**config.mk**
```make
export PLATFORM = asap7
export DESIGN_NAME = rl_ram_1r1w_burst_reader
export DESIGN_NICKNAME = d
export VERILOG_FILES = /design/src/rtl/rl_mem_pkg.sv /design/src/rtl/rl_skid_fifo2.sv /design/src/rtl/rl_ram_1r1w_burst_reader.sv
export SDC_FILE = /design/constraint.sdc
export NUM_CORES = 1
export LEC_CHECK = 0
export ABC_AREA = 1
export BUFFER_PORTS_ARGS = -buffer_cell BUFx4_ASAP7_75t_R
export CAP_MARGIN = 20
export CORE_ASPECT_RATIO = 1.1
export CORE_MARGIN = 3
export CORE_UTILIZATION = 50
export CORNER = TC
export DETAILED_ROUTE_END_ITERATION = 7
export HOLD_SLACK_MARGIN = 3.0
export PLACE_DENSITY = 0.77
export SLEW_MARGIN = 20
export SYNTH_ARGS = -nofsm -noshare
export SYNTH_HDL_FRONTEND = slang
export SYNTH_SLANG_ARGS = --single-unit
```
**constraint.sdc**
```tcl
# times in ps, capacitances in fF
create_clock -name clk -period 290 [get_ports clk]
set_clock_uncertainty 5 [all_clocks]
set_input_delay 43.5 -clock clk [delete_from_list [all_inputs] [get_ports clk]]
set_output_delay 43.5 -clock clk [all_outputs]
set_load 1 [all_outputs]
```
**src/rtl/rl_mem_pkg.sv**
```systemverilog
// rtl/rl_mem_pkg.sv - shared types for the RAM burst reader
package rl_mem_pkg;

  typedef enum logic [1:0] {
    IDLE  = 2'd0,
    ISSUE = 2'd1,
    DRAIN = 2'd2
  } burst_state_t;

endpackage

```
**src/rtl/rl_skid_fifo2.sv**
```systemverilog
// rtl/rl_skid_fifo2.sv - two-entry valid/ready buffer, head entry always visible
module rl_skid_fifo2 #(
  parameter int W = 33
) (
  input  logic         clk,
  input  logic         rst,
  input  logic         push,
  input  logic [W-1:0] push_data,
  input  logic         pop,
  output logic [W-1:0] pop_data,
  output logic         full,
  output logic         empty,
  output logic [1:0]   count
);

  logic [W-1:0] mem [2];
  logic         wr_ptr;
  logic         rd_ptr;
  logic         do_pop;

  assign empty    = (count == 2'd0);
  assign full     = (count == 2'd2);
  assign do_pop   = pop && !empty;
  assign pop_data = mem[rd_ptr];

  always_ff @(posedge clk) begin
    if (rst) begin
      mem[0] <= '0;
      mem[1] <= '0;
      wr_ptr <= 1'b0;
      rd_ptr <= 1'b0;
      count  <= 2'd0;
    end else begin
      if (push) begin
        mem[wr_ptr] <= push_data;
        wr_ptr      <= ~wr_ptr;
      end
      if (do_pop) begin
        rd_ptr <= ~rd_ptr;
      end
      count <= count + {1'b0, push} - {1'b0, do_pop};
    end
  end

endmodule

```
**src/rtl/rl_ram_1r1w_burst_reader.sv**
```systemverilog
// rtl/rl_ram_1r1w_burst_reader.sv - burst read engine for a 1R1W RAM with registered read
module rl_ram_1r1w_burst_reader
  import rl_mem_pkg::*;
#(
  parameter int ABITS = 10,
  parameter int DBITS = 32,
  parameter int LBITS = ABITS + 1
) (
  input  logic             clk,
  input  logic             rst,
  input  logic             cmd_valid,
  output logic             cmd_ready,
  input  logic [ABITS-1:0] cmd_addr,
  input  logic [LBITS-1:0] cmd_len,
  output logic [ABITS-1:0] mem_raddr,
  input  logic [DBITS-1:0] mem_dout,
  output logic             m_valid,
  input  logic             m_ready,
  output logic [DBITS-1:0] m_data,
  output logic             m_last,
  output logic             busy,
  output logic             done
);

  burst_state_t     state, state_nxt;
  logic [ABITS-1:0] addr;
  logic [LBITS-1:0] remaining;
  logic             inflight;
  logic             inflight_last;
  logic [1:0]       occ;
  logic             fifo_full;
  logic             fifo_empty;
  logic [DBITS:0]   head;
  logic             cmd_fire;
  logic             pop;
  logic             issue;
  logic             done_evt;
  logic [2:0]       credit;

  // The address counter is the RAM read-address register; the word read in
  // cycle C appears on mem_dout in C+1 and is pushed at the end of C+1.
  assign mem_raddr = addr;
  assign cmd_ready = (state == IDLE) && !rst;
  assign cmd_fire  = cmd_valid && cmd_ready;
  assign pop       = m_valid && m_ready;
  assign credit    = {1'b0, occ} + {2'b0, inflight} - {2'b0, pop};
  assign issue     = (state == ISSUE) && (remaining != '0) && (credit < 3'd2);
  assign done_evt  = (state == DRAIN) && (state_nxt == IDLE);

  assign m_valid = !fifo_empty;
  assign m_data  = head[DBITS-1:0];
  assign m_last  = head[DBITS];

  always_ff @(posedge clk) begin
    if (rst) state <= IDLE;
    else     state <= state_nxt;
  end

  always_comb begin
    state_nxt = state;
    unique case (state)
      IDLE:  if (cmd_fire) state_nxt = (cmd_len == '0) ? DRAIN : ISSUE;
      ISSUE: if (issue && (remaining == LBITS'(1))) state_nxt = DRAIN;
      // An empty pipeline in DRAIN only happens for a zero-length command.
      DRAIN: if ((pop && m_last) || (fifo_empty && !inflight)) state_nxt = IDLE;
      default: state_nxt = IDLE;
    endcase
  end

  always_ff @(posedge clk) begin
    if (rst) begin
      addr          <= '0;
      remaining     <= '0;
      inflight      <= 1'b0;
      inflight_last <= 1'b0;
      busy          <= 1'b0;
      done          <= 1'b0;
    end else begin
      inflight      <= issue;
      inflight_last <= issue && (remaining == LBITS'(1));
      done          <= done_evt;
      if (cmd_fire) begin
        addr      <= cmd_addr;
        remaining <= cmd_len;
        busy      <= 1'b1;
      end else if (issue) begin
        addr      <= addr + ABITS'(1);
        remaining <= remaining - LBITS'(1);
      end
      if (done_evt) busy <= 1'b0;
    end
  end

  rl_skid_fifo2 #(.W(DBITS + 1)) u_buf (
    .clk       (clk),
    .rst       (rst),
    .push      (inflight),
    .push_data ({inflight_last, mem_dout}),
    .pop       (pop),
    .pop_data  (head),
    .full      (fifo_full),
    .empty     (fifo_empty),
    .count     (occ)
  );

  a_no_overflow: assert property (@(posedge clk) disable iff (rst)
    !(inflight && fifo_full && !pop));

endmodule

```
**asap7_excerpts/config.mk**
```make
# Excerpt of asap7/config.mk
# A value set with ?= is a default, which the design's own settings replace.
export DONT_USE_CELLS          = *x1p*_ASAP7* *xp*_ASAP7*
export DONT_USE_CELLS          += SDF* ICG*
export MIN_ROUTING_LAYER       ?= M2
export MIN_CLK_ROUTING_LAYER   ?= M4
export MAX_ROUTING_LAYER       ?= M7
```
**asap7_excerpts/tech.lef**
```lef
# Excerpt of asap7/lef/asap7_tech_1x_201209.lef
LAYER M1
  TYPE ROUTING ;
  DIRECTION VERTICAL ;
  PITCH 0.036 ;
  WIDTH 0.018 ;
END M1
LAYER M2
  TYPE ROUTING ;
  DIRECTION HORIZONTAL ;
  WIDTH 0.018 ;
  PITCH 0.045 0.036 ;
END M2
LAYER M3
  TYPE ROUTING ;
  DIRECTION VERTICAL ;
  PITCH 0.036 ;
  WIDTH 0.018 ;
END M3
LAYER M4
  TYPE ROUTING ;
  DIRECTION HORIZONTAL ;
  PITCH 0.048 ;
  WIDTH 0.024 ;
END M4
LAYER M5
  TYPE ROUTING ;
  DIRECTION VERTICAL ;
  PITCH 0.048 ;
  WIDTH 0.024 ;
END M5
LAYER M6
  TYPE ROUTING ;
  DIRECTION HORIZONTAL ;
  PITCH 0.064 ;
  WIDTH 0.032 ;
END M6
LAYER M7
  TYPE ROUTING ;
  DIRECTION VERTICAL ;
  PITCH 0.064 ;
  WIDTH 0.032 ;
  TYPE ROUTING ;
  DIRECTION VERTICAL ;
END M7
# Excerpt of asap7/lef/asap7sc7p5t_28_R_1x_220121a.lef
SITE asap7sc7p5t
  CLASS CORE ;
  SIZE 0.054 BY 0.270 ;
END asap7sc7p5t
```
**asap7_excerpts/setRC.tcl**
```tcl
# Excerpt of asap7/setRC.tcl
# Resistance in kohm and capacitance in fF, per um of wire. Final timing uses extracted values instead.
set_layer_rc -layer M2 -resistance 4.62311E-02 -capacitance 1.84542E-01
set_layer_rc -layer M3 -resistance 3.63251E-02 -capacitance 1.53955E-01
set_layer_rc -layer M4 -resistance 2.03083E-02 -capacitance 1.89434E-01
set_layer_rc -layer M5 -resistance 1.93005E-02 -capacitance 1.71593E-01
set_layer_rc -layer M6 -resistance 1.18619E-02 -capacitance 1.76146E-01
set_layer_rc -layer M7 -resistance 1.25311E-02 -capacitance 1.47030E-01
set_wire_rc -signal -resistance 3.23151E-02 -capacitance 1.73323E-01
set_wire_rc -clock -resistance 5.13971E-02 -capacitance 1.44549E-01
```
**asap7_excerpts/cells.lib**
```liberty
/* Parts of the Liberty data used for synthesis and timing (excerpt, values as in the source). It
   holds, for a selection of cell families, the type with the most instances after synthesis of run
   1. Some cells of the worst setup path after layout of run 1 are included. Delay tables are given
   for some arcs of that path, cut to the rows and columns near its slews and loads. Of an arc's
   conditions, only those that set its delay on the path are kept. Further tables are examples, with
   their first few index points only. All files have the units and conditions of the first.
   Everything else is left out. */
/* asap7/lib/NLDM/asap7sc7p5t_AO_RVT_TT_nldm_211120.lib.gz */
library (asap7sc7p5t_AO_RVT_TT_nldm_211120) {
  delay_model : table_lookup;
  capacitive_load_unit (1,ff);
  leakage_power_unit : "1pW";
  time_unit : "1ps";
  voltage_unit : "1V";
  input_threshold_pct_fall : 50;
  input_threshold_pct_rise : 50;
  nom_temperature : 25;
  nom_voltage : 0.7;
  output_threshold_pct_fall : 50;
  output_threshold_pct_rise : 50;
  slew_lower_threshold_pct_fall : 10;
  slew_lower_threshold_pct_rise : 10;
  slew_upper_threshold_pct_fall : 90;
  slew_upper_threshold_pct_rise : 90;
  operating_conditions (PVT_0P7V_25C) {
    process : 1;
    temperature : 25;
    voltage : 0.7;
  }
  lu_table_template (delay_template_7x7_x1) {
    variable_1 : input_net_transition;
    variable_2 : total_output_net_capacitance;
  }
  power_lut_template (power_template_7x7_x1) {
    variable_1 : input_transition_time;
    variable_2 : total_output_net_capacitance;
  }
  cell (AO21x1_ASAP7_75t_R) {
    area : 0.08748;
    pin (Y) {
      direction : output;
      function : "(A1 * A2) + (B)";
      timing () {
        related_pin : "B";
        timing_sense : positive_unate;
        timing_type : combinational;
        when : "(!A1 * A2)";
        cell_fall (delay_template_7x7_x1) {
          index_1 ("10, 20");
          index_2 ("0.72, 1.44");
          values ( \
            "22.0584, 25.1099", \
            "24.6174, 27.6486" \
          );
        }
      }
    }
    pin (A1) {
      direction : input;
      capacitance : 0.556025;
      rise_capacitance : 0.556025;
      fall_capacitance : 0.547479;
    }
    pin (A2) {
      direction : input;
      capacitance : 0.57002;
      rise_capacitance : 0.57002;
      fall_capacitance : 0.56961;
    }
    pin (B) {
      direction : input;
      capacitance : 0.570737;
      rise_capacitance : 0.56451;
      fall_capacitance : 0.570737;
    }
  }
  cell (AO32x1_ASAP7_75t_R) {
    area : 0.11664;
    leakage_power () {
      value : 118.948;
    }
    pin (Y) {
      direction : output;
      function : "(A1 * A2 * A3) + (B1 * B2)";
      internal_power () {
        related_pin : "B2";
        when : "(!A1 * !A2 * !A3 * B1)";
        rise_power (power_template_7x7_x1) {
          index_1 ("5, 10, 20");
          index_2 ("0.72, 1.44");
          values ( \
            "0.102733, 0.106459", \
            "0.100209, 0.103892", \
            "0.0963359, 0.0990869" \
          );
        }
      }
    }
    pin (A1) {
      direction : input;
      capacitance : 0.502399;
      rise_capacitance : 0.498511;
      fall_capacitance : 0.502399;
    }
    pin (A2) {
      direction : input;
      capacitance : 0.416872;
      rise_capacitance : 0.416872;
      fall_capacitance : 0.413182;
    }
    pin (A3) {
      direction : input;
      capacitance : 0.465327;
      rise_capacitance : 0.465327;
      fall_capacitance : 0.461051;
    }
    pin (B1) {
      direction : input;
      capacitance : 0.443051;
      rise_capacitance : 0.443051;
      fall_capacitance : 0.443037;
    }
    pin (B2) {
      direction : input;
      capacitance : 0.401133;
      rise_capacitance : 0.401133;
      fall_capacitance : 0.395474;
    }
  }
}
/* asap7/lib/NLDM/asap7sc7p5t_INVBUF_RVT_TT_nldm_220122.lib.gz */
library (asap7sc7p5t_INVBUF_RVT_TT_nldm_211120) {
  lu_table_template (delay_template_7x7_x1) {
    variable_1 : input_net_transition;
    variable_2 : total_output_net_capacitance;
  }
  cell (BUFx10_ASAP7_75t_R) {
    area : 0.20412;
    pin (Y) {
      direction : output;
      function : "A";
      timing () {
        related_pin : "A";
        timing_sense : positive_unate;
        timing_type : combinational;
        cell_rise (delay_template_7x7_x1) {
          index_1 ("10, 20, 40");
          index_2 ("5.76, 11.52");
          values ( \
            "21.4268, 24.5801", \
            "24.9886, 28.1147", \
            "31.2305, 34.4001" \
          );
        }
      }
    }
    pin (A) {
      direction : input;
      capacitance : 1.20694;
      rise_capacitance : 1.20694;
      fall_capacitance : 1.20673;
    }
  }
  cell (BUFx4_ASAP7_75t_R) {
    area : 0.10206;
    pin (Y) {
      direction : output;
      function : "A";
      timing () {
        related_pin : "A";
        timing_sense : positive_unate;
        timing_type : combinational;
        cell_fall (delay_template_7x7_x1) {
          index_1 ("10, 20");
          index_2 ("2.88, 5.76");
          values ( \
            "27.8941, 31.5193", \
            "31.4725, 35.1102" \
          );
        }
      }
    }
    pin (A) {
      direction : input;
      capacitance : 0.538751;
      rise_capacitance : 0.538751;
      fall_capacitance : 0.538594;
    }
  }
  cell (BUFx6f_ASAP7_75t_R) {
    area : 0.1458;
    pin (Y) {
      direction : output;
      function : "A";
      timing () {
        related_pin : "A";
        timing_sense : positive_unate;
        timing_type : combinational;
        cell_rise (delay_template_7x7_x1) {
          index_1 ("10, 20");
          index_2 ("5.76, 11.52");
          values ( \
            "18.8364, 23.095", \
            "22.1322, 26.3731" \
          );
        }
      }
    }
    pin (A) {
      direction : input;
      capacitance : 1.20287;
      rise_capacitance : 1.20169;
      fall_capacitance : 1.20287;
    }
  }
  cell (INVx1_ASAP7_75t_R) {
    area : 0.04374;
    leakage_power () {
      value : 51.1588;
    }
    pin (Y) {
      direction : output;
      function : "!A";
    }
    pin (A) {
      direction : input;
      capacitance : 0.619928;
      rise_capacitance : 0.619928;
      fall_capacitance : 0.619647;
    }
  }
}
/* asap7/lib/NLDM/asap7sc7p5t_SEQ_RVT_TT_nldm_220123.lib */
library (asap7sc7p5t_SEQ_RVT_TT_nldm_220123) {
  lu_table_template (delay_template_7x7) {
    variable_1 : input_net_transition;
    variable_2 : total_output_net_capacitance;
  }
  power_lut_template (passive_power_template_7x1) {
    variable_1 : input_transition_time;
  }
  cell (DFFHQNx1_ASAP7_75t_R) {
    area : 0.2916;
    leakage_power () {
      value : 229.737;
    }
    pin (QN) {
      direction : output;
      function : "IQN";
    }
    pin (CLK) {
      direction : input;
      capacitance : 0.474736;
      rise_capacitance : 0.474467;
      fall_capacitance : 0.474736;
      internal_power () {
        when : "(!D * !QN)";
        fall_power (passive_power_template_7x1) {
          index_1 ("5, 10, 20");
          values ( \
            "0.573837, 0.570405, 0.564506" \
          );
        }
      }
    }
    pin (D) {
      direction : input;
      capacitance : 0.558822;
      rise_capacitance : 0.558822;
      fall_capacitance : 0.555706;
    }
    ff (IQN,IQNN) {
      clocked_on : "CLK";
      next_state : "!D";
    }
  }
  cell (DFFHQNx2_ASAP7_75t_R) {
    area : 0.30618;
    pin (QN) {
      direction : output;
      function : "IQN";
      timing () {
        related_pin : "CLK";
        timing_sense : non_unate;
        timing_type : rising_edge;
        cell_rise (delay_template_7x7) {
          index_1 ("10, 20, 40");
          index_2 ("1.44, 2.88");
          values ( \
            "55.8866, 61.5686", \
            "59.1158, 64.8046", \
            "64.5483, 70.2242" \
          );
        }
      }
    }
    pin (CLK) {
      direction : input;
      capacitance : 0.474859;
      rise_capacitance : 0.474859;
      fall_capacitance : 0.474516;
    }
    pin (D) {
      direction : input;
      capacitance : 0.559029;
      rise_capacitance : 0.559029;
      fall_capacitance : 0.555874;
    }
    ff (IQN,IQNN) {
      clocked_on : "CLK";
      next_state : "!D";
    }
  }
}
/* asap7/lib/NLDM/asap7sc7p5t_SIMPLE_RVT_TT_nldm_211120.lib.gz */
library (asap7sc7p5t_SIMPLE_RVT_TT_nldm_211120) {
  lu_table_template (delay_template_7x7_x1) {
    variable_1 : input_net_transition;
    variable_2 : total_output_net_capacitance;
  }
  cell (NOR2x1_ASAP7_75t_R) {
    area : 0.08748;
    pin (Y) {
      direction : output;
      function : "(!A * !B)";
      timing () {
        related_pin : "B";
        timing_sense : negative_unate;
        timing_type : combinational;
        cell_fall (delay_template_7x7_x1) {
          index_1 ("10, 20");
          index_2 ("0.72, 1.44");
          values ( \
            "9.06089, 11.5417", \
            "11.6821, 14.8341" \
          );
        }
      }
    }
    pin (A) {
      direction : input;
      capacitance : 1.00136;
      rise_capacitance : 0.963743;
      fall_capacitance : 1.00136;
    }
    pin (B) {
      direction : input;
      capacitance : 1.01718;
      rise_capacitance : 1.01718;
      fall_capacitance : 1.01471;
    }
  }
}
```
* Use of the excerpt's cells after synthesis of run 1
** Cells by type
- INVx1 :: count 100, total area 4.374 µm²
- DFFHQNx1 :: count 98, total area 28.577 µm²
- AO32x1 :: count 66, total area 7.698 µm²
- NOR2x1 :: count 52, total area 4.549 µm²
- AO21x1 :: count 49, total area 4.287 µm²
- BUFx6f :: count 2, total area 0.292 µm²
- other types (23) :: count 164, total area 17.379 µm²
- total :: count 531, total area 67.155 µm²

* Cell delays on the worst setup path of the routed design of run 1
With extracted wires. A load is pins plus wire; the timer also models wire resistance, so a delay can differ from the table's value at that load.
** Launch
- Kind :: register to output
- Clock arrival at the launching flip-flop :: 64.7 ps
** Arcs
- DFFHQNx2 :: arc CLK -> QN, transitions rise -> rise, input wire delay 0.0 ps, input transition 28.0 ps, load 1.23 fF, cell delay 60.4 ps, output arrival 125.1 ps
- BUFx6f :: arc A -> Y, transitions rise -> rise, input wire delay 0.1 ps, input transition 19.9 ps, load 10.56 fF, cell delay 24.7 ps, output arrival 149.9 ps
- BUFx10 :: arc A -> Y, transitions rise -> rise, input wire delay 2.4 ps, input transition 22.4 ps, load 10.93 fF, cell delay 28.2 ps, output arrival 180.4 ps
- NOR2x1 :: arc B -> Y, transitions rise -> fall, input wire delay 1.0 ps, input transition 17.3 ps, load 0.74 fF, cell delay 11.0 ps, output arrival 192.4 ps
- AO21x1 :: arc B -> Y, transitions fall -> fall, input wire delay 0.1 ps, input transition 14.5 ps, load 0.84 fF, cell delay 23.7 ps, output arrival 216.2 ps
- BUFx4 :: arc A -> Y, transitions fall -> fall, input wire delay 0.1 ps, input transition 10.9 ps, load 1.73 fF, cell delay 26.7 ps, output arrival 243.0 ps
** At the end point
- Data arrival time :: 243.3 ps
- Required time :: 241.5 ps
- Path slack :: -1.8 ps

==> summary.md, run 1 <==
| Metric | Value |
|---|---|
| Final Wtd Congestion | `0.518` |
| Max IR drop VDD | `6.12 mV` |
| Ports | `roughly 100` |
| Measured slew at the worst slew-check pin | `108 ps` |
| Reg clk slew, reported paths | `28 ps` |
| Commonest cells after routing, fill and taps aside | `BUFx4, INVx1, DFFHQNx1` |
| Vias in the first global route | `~5,000` |
| R2R cell count | `10` |
| Critical R2R Launch | `u_buf.count[1]` |
| Finished Core Util | `66.7%` |
| Critical path type | `register to output pin` |
| Row Count | `between 40 and 50` |
| CP peak stage delay | `60 ps` |
| First-pass GRT wire length | `approximately 2500 µm` |
| Cell depth of the worst hold path | `3` |
| CP arrival | `roughly 240 ps` |
| Die Span X | `around 17 µm` |
| Internal | `approximately 670 µW` |
| Syn. warnings | `1` |
| Total grt overflow | `0` |
| Pre-antenna DRT Iters | `4` |
| # DRC | `0` |
| Clk pwr share | `30.5%` |
| Crit path max fanout | `8` |
| Via Count | `5,350` |
| Syn Nets | `a little under 600` |
| Worst setup margin | `-1.80 ps` |
| Net Sw Frac | `26.6%` |
| Initial drt markers | `140` |
| Sw Pwr | `between 200 and 250 µW` |
| Hold crit path type | `input pin to register` |
| Final Hold Vio Count | `0` |
| Cell count along the critical path | `5` |
| Seq cells post-synth | `98` |
| Relative slew slack | `66.4%` |
| Pwr/cell area | `10,500 nW/µm²` |
| DIE HEIGHT | `18.2 µm` |
| Fraction of layout instances using a drive strength above 1 | `35.9%` |
| Setup tns final | `-3.68 ps` |
| Cell variety after synth | `29` |
| H-tree depth | `3` |
| Clock root buffer | `BUFx4` |
| Initial core utilization | `51.3%` |
| CP delay by family, top | `buffers and inverters` |
| Die Footprint | `slightly above 300 µm²` |
| Combinational power share | `22.2%` |
| Post-Route WL | `1640 µm` |
| Fillers | `between 600 and 700` |
| CTS tree | `built` |
| Antenna-violating nets left | `0` |
| IO buf count | `103` |
| Core box area | `131 µm²` |
| RSZ-0062 raised after global routing | `yes` |
| Post-Syn Instances | `531` |
| DP Area | `80.1 µm²` |
| CP bufs+invs | `3` |
| Finished Cell Area | `87.3 µm²` |
| Most common cell after layout, fill and taps aside | `BUFx4` |
| Sequential share of the synthesized area | `42.6%` |
| Total chip power | `919 µW` |
| Diode count | `0` |
| DR vias/cell | `6.92` |
| Minimum clock period | `292 ps` |
| Syn-to-layout area delta | `30.0%` |
| Total GRT Usage | `6.22%` |
| Fin nets | `~740` |
| Critical Path, Cell by Cell | `BUFx6f > BUFx10 > NOR2x1 > AO21x1 > BUFx4` |
| Worst Hold Slack | `7.27 ps` |
| Final Cycle Share | `101%` |
| Largest net degree at the start of global routing | `67` |
| CP required | `242 ps` |
| Hold path startpoint | `cmd_len[0]` |
| Clk sink count | `98` |
| Outcome | `complete, but fails checks` |
| Failing checks | `negative setup slack` |
| Avg Inst Size Synth | `0.126 µm²` |
| # setup viols final | `5` |
| Post-Syn Area | `67.2 µm²` |
| Skew-Pair Late Insertion Delay | `66 ps` |
| Max clock buf depth | `2` |
| Max Clock Freq | `3430 MHz` |
| LEAKAGE | `between 80 and 90 nW` |
| Startpoint Class | `register` |
| Routed length per instance | `between 2 and 2.5 µm` |
| Total CTS buffers | `9` |
| Max-cap violations | `0` |
| Worst path slowest cell | `DFFHQNx2` |
| Fin. max-slew vios | `0` |
| Flop pwr share | `47.2%` |
| Final HPWL DP | `1170 µm` |
| Critical Path Sink Type | `output pin` |
[worst paths after layout]
kind | to | slack, ps
hold reg to reg | u_buf.mem[0][4] | 57
setup reg to reg | busy | 13
hold / removal | remaining[0] | 7
setup / recovery | m_data[3] | -2
[flip-flops by register name, indices dropped and copies added (netlist names), named ones only]
register and flops:
state 2, u_buf.count 2, u_buf.wr_ptr 1, inflight_last 1, done 1, mem_raddr 10
busy 1, remaining 11, inflight 1, u_buf.mem 66, u_buf.rd_ptr 1
[per-stage QoR]
step / setup slack [ps] / instances
finish: -1.80 / 773
global route: -10.6 / 773
CTS: -3.17 / 770
detailed placement: 6.25 / 712
global placement: 11.0 / 712
floorplan: 0.877 / 531
[power by group through the flow]
stage	combinational [mW]	clock, mW	sequential, mW
2_1_floorplan	0.128	0	0.453
3_3_place_gp	0.190	0	0.451
3_5_place_dp	0.192	0	0.452
4_1_cts	0.204	0.284	0.434
5_1_grt	0.214	0.297	0.435
6_report	0.204	0.280	0.434
[worst register-to-register path, stage delays in order, from the launching register on]
cell      delay [ps]
DFFHQNx1          59
INVx1             16
NAND3x1           20
OAI21x1           24
AOI21x1           27
BUFx6f            25
NAND2x2           15
INVx4             17
NAND2x1           18
NAND2x1           16
OA21x2            23
[logic make-up after synthesis]
| family | synth area share (%) |
|---|---|
| xor gates and xnor gates | 2.63 |
| AOI/OAI and AO/OA | 27.9 |
| and+or+nand+nor | 16.0 |
| buffers and inverters | 10.9 |
| DFF | 42.6 |
[cell type report]
cell class	instances	area (µm²)	area share, %
clock buffers	14	2.08	2.39
inverters	103	4.61	5.28
flip-flops and latches	98	28.6	32.7
well taps	88	2.57	2.94
repair buffers	173	17.3	19.8
multi-input cells	295	31.8	36.4
clock inverters	2	0.423	0.484
[Yosys cell counts (all sizes together)]
library cell | instances | area [µm²]
XOR2 | 9 | 1.44
AOI21 | 19 | 2.22
BUF | 35 | 2.73
AO32 | 66 | 7.70
INV | 103 | 4.61
AND4 | 6 | 0.612
AND3 | 13 | 1.14
OR3 | 3 | 0.262
AOI211 | 1 | 0.175
OAI21 | 10 | 1.17
NAND2 | 21 | 2.01
NAND3 | 4 | 0.642
OA211 | 1 | 0.117
DFFHQN | 98 | 28.6
OA21 | 16 | 1.63
NOR3 | 2 | 0.321
AO21 | 49 | 4.29
NOR2 | 53 | 4.69
AOI22 | 3 | 0.437
AOI221 | 5 | 1.02
XNOR2 | 2 | 0.321
AND2 | 11 | 0.962
OR2 | 1 | 0.0875
[routing by layer]
metal | global-route usage, % | up-vias | routed length (µm)
M1 | - | 2107 | -
M2 | 12.5 | 2840 | 549
M3 | 11.9 | 340 | 770
M4 | 3.42 | 61 | 238
M5 | 2.48 | 2 | 79
M6 | 0 | 0 | 0
M7 | 0 | - | 0
[repair_timing]
| action | 4_1_cts | 5_1_grt |
|---|---|---|
| resized for setup | 7 | 18 |
| hold buffers | 36 | 0 |
| setup buffers | 3 | 3 |
| endpoints found under the setup margin | 32 | 41 |
| hold endpoints to repair | 68 | 0 |
| pin swaps | 0 | 2 |
| gates cloned | 3 | 0 |
Note: power is estimated with default switching activity, not from simulation.
==> inputs of run 2 (changes only) <==
BUFFER_PORTS_ARGS = -buffer_cell BUFx2_ASAP7_75t_R   (was -buffer_cell BUFx4_ASAP7_75t_R)
==> run 2 against run 1 <==
The run now ends clean. Hold slack improved by 2.7 ps. Routed wire length fell by 3.3%. Flip-flop and latch count did not move. Setup slack improved by 5.6 ps. Via count fell by 1.8%. Combinational power fell by 4%. Sequential share of layout area rose by 1.6 points. Register-to-register slack got worse by 6 ps. Maximum frequency rose by 1.9%. First-iteration DRC count fell by 19%.
==> summary.md, run 2 (same netlist as run 1, synthesis figures left out) <==
| Metric | Value |
|---|---|
| Post-Route WL | `1580 µm (-3.3%)` |
| DIE HEIGHT | `18.2 µm (unchanged)` |
| CTS tree | `built` |
| Worst path slowest cell | `DFFHQNx2` |
| FF-to-FF setup slack | `6 ps (-6 ps)` |
| Critical Path, Cell by Cell | `BUFx6f > BUFx6f > NOR2x1 > AO21x1 > BUFx2` |
| Max-cap violations | `0 (unchanged)` |
| R2R cell count | `9 (-1)` |
| Via Count | `5,253 (-1.8%)` |
| Max IR drop VDD | `5.28 mV (-14%)` |
| CP peak stage delay | `60 ps (about the same)` |
| H-tree depth | `3 (unchanged)` |
| Routed length per instance | `2.03 µm (-3.9%)` |
| Pwr/cell area | `10,400 nW/µm² (-1.2%)` |
| Final Wtd Congestion | `0.521 (+0.52%)` |
| Diode count | `0 (unchanged)` |
| Cell Count, Final, Fillers Out | `778 (+0.65%)` |
| CP required | `242 ps (about the same)` |
| Most common cell after layout, fill and taps aside | `BUFx2` |
| Fraction of layout instances using a drive strength above 1 | `35.1% (-0.84 points)` |
| Fin. max-slew vios | `0 (unchanged)` |
| Critical Path Sink Type | `output pin` |
| Clk sink count | `98 (unchanged)` |
| Die Footprint | `310 µm² (unchanged)` |
| Relative slew slack | `67.8% (+1.5 points)` |
| Vias in the first global route | `4,955 (-1.3%)` |
| # DRC | `0 (unchanged)` |
| CP arrival | `238 ps (-6 ps)` |
| Initial core utilization | `51.3% (unchanged)` |
| R2r endpoint | `mem_raddr[8]` |
| RSZ-0062 raised after global routing | `yes` |
| Max clock buf depth | `2 (unchanged)` |
| Die Span X | `17.0 µm (unchanged)` |
| Placed cell count | `716 (+0.56%)` |
| Total GRT Usage | `6.06% (-0.15 points)` |
| LEAKAGE | `77.4 nW (-9.6%)` |
| DR vias/cell | `6.75 (-2.4%)` |
| # setup viols final | `0 (-5)` |
| Reg with most FFs | `u_buf.mem` |
| Crit path max fanout | `14 (+6)` |
| Critical R2R Launch | `remaining[1]` |
| Total CTS buffers | `9 (unchanged)` |
| Max Clock Freq | `3490 MHz (+1.9%)` |
| Fin nets | `745 (+1.1%)` |
| First-pass GRT wire length | `2420 µm (-2.8%)` |
| Ports | `104 (unchanged)` |
| Antenna-violating nets left | `0 (unchanged)` |
| Final Cycle Share | `98.7% (-1.9 points)` |
| Measured slew at the worst slew-check pin | `103 ps (-4.67 ps)` |
| Syn-to-layout area delta | `24.1%` |
| Pre-antenna DRT Iters | `4 (unchanged)` |
| Skew-Pair Late Insertion Delay | `65 ps (about the same)` |
| Row Count | `44 (unchanged)` |
| Clock root buffer | `BUFx4` |
| Final Hold Vio Count | `0 (unchanged)` |
| Largest net degree at the start of global routing | `67 (unchanged)` |
| Core box area | `131 µm² (unchanged)` |
| Reg clk slew, reported paths | `25 ps (-3 ps)` |
| Max FFs per register | `66 (unchanged)` |
| CP bufs+invs | `3 (unchanged)` |
| Critical path type | `register to output pin` |
| Outcome | `finished clean` |
| Fillers | `635 (+1.3%)` |
| CP Capture Point | `m_data[2]` |
| IO buf count | `103 (unchanged)` |
| Minimum clock period | `286 ps (-5.57 ps)` |
| Cell count along the critical path | `5 (unchanged)` |
| Commonest cells after routing, fill and taps aside | `BUFx2, INVx1, DFFHQNx1` |
| CP delay by family, top | `buffers and inverters` |
| Total grt overflow | `0 (unchanged)` |
| Startpoint Class | `register` |
| Finished Core Util | `63.7% (-3.1 points)` |
| Worst Hold Slack | `9.96 ps (+2.68 ps)` |
| CP most frequent cell | `BUFx6f` |
| Hold crit path type | `input pin to register` |
| Final HPWL DP | `1190 µm (+1.8%)` |
| Initial drt markers | `113 (-19%)` |
## run 2: cell count changes in the layout (fill, tap and decap cells not counted)
cell / change
BUFx10: -3
BUFx12f: -1
BUFx16f: -1
BUFx2: +103
BUFx3: +6
BUFx4: -94
BUFx4f: -7
BUFx6f: +3
CKINVDCx5p33: -1
INVx3: +1
INVx5: -1
NOR2x1: +9
NOR2x2: -9
## run 2: per-layer routing
layer	global-route usage, %	wire length, µm
M7	0	0
M6	0	0
M5	2.45	80
M4	3.56	245
M3	11.6	743
M2	12.0	514
## run 2: power breakdown
group / switching (mW) / leakage (nW) / internal [mW]
registers: 0.0107 / 21.7 / 0.423
clock network: 0.125 / 2.31 / 0.113
logic: 0.0982 / 53.4 / 0.0972
total: 0.233 / 77.4 / 0.632
## run 2: stage by stage
step           TNS [ps]  total power [mW]  setup slack (ps)  instance area, µm²
3_3_place_gp          0             0.629              16.0                77.6
2_1_floorplan         0             0.581             0.877                67.2
5_1_grt            -109             0.890             -6.92                83.3
6_report              0             0.866              3.77                83.3
3_5_place_dp          0             0.631              3.59                77.6
4_1_cts               0             0.863              1.74                82.4
## run 2: worst min-delay path by stage
stage,from,to,slack [ps],cells after the start
final,cmd_addr[8],mem_raddr[8],10,4
after global routing,mem_dout[18],u_buf.mem[1][18],6,3
after CTS,cmd_addr[8],mem_raddr[8],8,4
after detailed placement,u_buf.mem[0][19],u_buf.mem[0][19],58,2
after global placement,u_buf.mem[0][31],u_buf.mem[0][31],57,2
after floorplan,rst,inflight,37,1
## run 2: worst register-to-register path: stages (launching register included)
cell      delay [ps]
DFFHQNx1          68
NAND2x2           25
NOR2x2            16
AND2x2            25
AOI21x1           27
NAND2x2           23
BUFx3             24
NOR2x1            15
XOR2x2            31
AOI21x1           11
## run 2: cell type report
class	instances	area, µm²	area share [%]
clock inverters	1	0.0729	0.0875
multi-input cells	295	31.2	37.5
well taps	88	2.57	3.08
flip-flops and latches	98	28.6	34.3
inverters	103	4.61	5.53
clock buffers	12	1.68	2.01
repair buffers	181	14.6	17.5
## run 2: timing repair
item	4_1_cts	5_1_grt
hold endpoints to repair	69	0
setup buffers	4	8
gates resized for setup	0	4
hold buffers	37	0
setup endpoints to repair	28	34
pin swaps	0	2
==> inputs of run 3 (changes only) <==
CORE_MARGIN = unset   (was 3)
==> run 3 against run 2 <==
Design area increased by 0.51%. First-iteration DRC count grew 27%. Via count shrank 0.72%. Final cell count unchanged. Count of clock-buffer cells in the layout unchanged. Flip-flop and latch count is the same. Maximum frequency barely moved. Global-route usage increased by 3.0 points. Setup slack worse by 0.17 ps. Power rose by 2.0%. Register-to-register slack is essentially flat. Non-clock buffer count down 3. Critical endpoint is now m_data[22].
==> summary.md, run 3 (same netlist as run 1, synthesis figures left out) <==
| Metric | Value |
|---|---|
| Outcome | `finished clean` |
| Vias in the first global route | `5,034 (+1.6%)` |
| LEAKAGE | `78.3 nW (+1.1%)` |
| Die Footprint | `185 µm² (-40%)` |
| Row Count | `44 (unchanged)` |
| Startpoint Class | `register` |
| Fin nets | `742 (-0.40%)` |
| Cell depth of the worst hold path | `4 (unchanged)` |
| Die Span X | `13.0 µm (-23%)` |
| Relative slew slack | `54.6% (-13 points)` |
| Reg clk slew, reported paths | `28 ps (+4 ps)` |
| First-pass GRT wire length | `2200 µm (-9.0%)` |
| Clk sink count | `98 (unchanged)` |
| Max FFs per register | `66 (unchanged)` |
| Total GRT Usage | `9.09% (+3.0 points)` |
| Antenna-violating nets left | `0 (unchanged)` |
| Via Count | `5,215 (-0.72%)` |
| R2R cell count | `8 (-1)` |
| CP required | `242 ps (about the same)` |
| CTS tree | `built` |
| Core box area | `131 µm² (unchanged)` |
| Worst path slowest cell | `DFFHQNx2` |
| RSZ-0062 raised after global routing | `yes` |
| DR vias/cell | `6.70 (-0.72%)` |
| CP arrival | `238 ps (about the same)` |
| H-tree depth | `3 (unchanged)` |
| Final Cycle Share | `98.8% (about the same)` |
| Diode count | `0 (unchanged)` |
| Setup tns final | `0 ps (unchanged)` |
| Minimum clock period | `286 ps (+0.166 ps)` |
| Pre-CTS setup slack | `1.76 ps (-1.83 ps)` |
| Total grt overflow | `0 (unchanged)` |
| Reg with most FFs | `u_buf.mem` |
| Fin. max-slew vios | `0 (unchanged)` |
| Measured slew at the worst slew-check pin | `145 ps (+42.5 ps)` |
| Final HPWL DP | `964 µm (-19%)` |
| Max clock buf depth | `2 (unchanged)` |
| Crit path max fanout | `12 (-2)` |
| Total CTS buffers | `9 (unchanged)` |
| Critical path type | `register to output pin` |
| Initial core utilization | `51.3% (unchanged)` |
| Commonest cells after routing, fill and taps aside | `BUFx2, INVx1, DFFHQNx1` |
| Largest net degree at the start of global routing | `67 (unchanged)` |
| Hold crit path type | `input pin to register` |
| Max IR drop VDD | `5.07 mV (-3.9%)` |
| DP Area | `77.0 µm² (-0.79%)` |
| DIE HEIGHT | `14.2 µm (-22%)` |
| Total chip power | `883 µW (+2.0%)` |
| Max Clock Freq | `3490 MHz (about the same)` |
| Pre-antenna DRT Iters | `4 (unchanged)` |
| Critical Path, Cell by Cell | `BUFx6f > BUFx12f > NOR2x1 > AO21x1 > BUFx2` |
| Ports | `104 (unchanged)` |
| IO buf count | `103 (unchanged)` |
| Initial drt markers | `144 (+27%)` |
| Pwr/cell area | `10,500 nW/µm² (+1.5%)` |
| Most common cell after layout, fill and taps aside | `BUFx2` |
| Routed length per instance | `1.80 µm (-12%)` |
| Worst Hold Slack | `7.75 ps (-2.20 ps)` |
| Critical Path Sink Type | `output pin` |
| Worst setup margin | `3.60 ps (-0.166 ps)` |
| Final Hold Vio Count | `0 (unchanged)` |
| Clock root buffer | `BUFx4` |
| Skew-Pair Late Insertion Delay | `66 ps (about the same)` |
| Post-Route WL | `1400 µm (-12%)` |
| Finished Cell Area | `83.7 µm² (+0.51%)` |
| # DRC | `0 (unchanged)` |
| Fraction of layout instances using a drive strength above 1 | `35.4% (+0.29 points)` |
| CP peak stage delay | `64 ps (+4 ps)` |
| Syn-to-layout area delta | `24.7%` |
| # setup viols final | `0 (unchanged)` |
| Max-cap violations | `0 (unchanged)` |
| Final Wtd Congestion | `0.538 (+3.4%)` |
run 3: metrics by stage:
step	instances	utilization, %
finish	778	64.0
global route	778	64.0
CTS	767	62.6
detailed placement	713	58.8
global placement	713	58.8
floorplan	531	-
run 3: power by group:
part | internal, mW | switching [mW]
registers | 0.423 | 0.0108
clock network | 0.116 | 0.138
logic | 0.0984 | 0.0979
total | 0.637 | 0.246
run 3: metal layers:
metal | global-route usage [%] | wire length, µm
M7 | 0 | 0
M6 | 0 | 0
M5 | 2.27 | 38
M4 | 3.30 | 161
M3 | 19.4 | 714
M2 | 19.0 | 483
run 3: critical path: cells and delay by family, from the launching register on:
family,cells,cell delay (ps)
buf+inv,3,71
flops,1,64
compound gates,1,24
simple gates,1,11
run 3: repair_timing:
action / 4_1_cts / 5_1_grt
resized for setup: 3 / 14
hold buffers: 37 / 0
setup endpoints to repair: 25 / 44
pin swaps: 0 / 5
setup buffers: 1 / 9
cloned: 0 / 3
hold endpoints to repair: 69 / 0
run 3: layout make-up:
| cell class | instances | area, µm² |
|---|---|---|
| Clock buffer | 12 | 1.63 |
| Timing Repair Buffer | 178 | 14.6 |
| Sequential cell | 98 | 28.6 |
| Inverter | 103 | 4.62 |
| Fill cell | 655 | 47.1 |
| Tap cell | 88 | 2.57 |
| Multi-Input combinational cell | 295 | 31.4 |
| Clock inverter | 4 | 0.365 |
run 3: final timing paths:
path | from | slack [ps] | end
worst max-delay path | register | 4 | m_data[22]
worst min-delay path | cmd_addr[8] | 8 | mem_raddr[8]
worst max register to register | remaining[1] | 7 | remaining[3]
worst min register to register | u_buf.mem[0][26] | 57 | u_buf.mem[0][26]
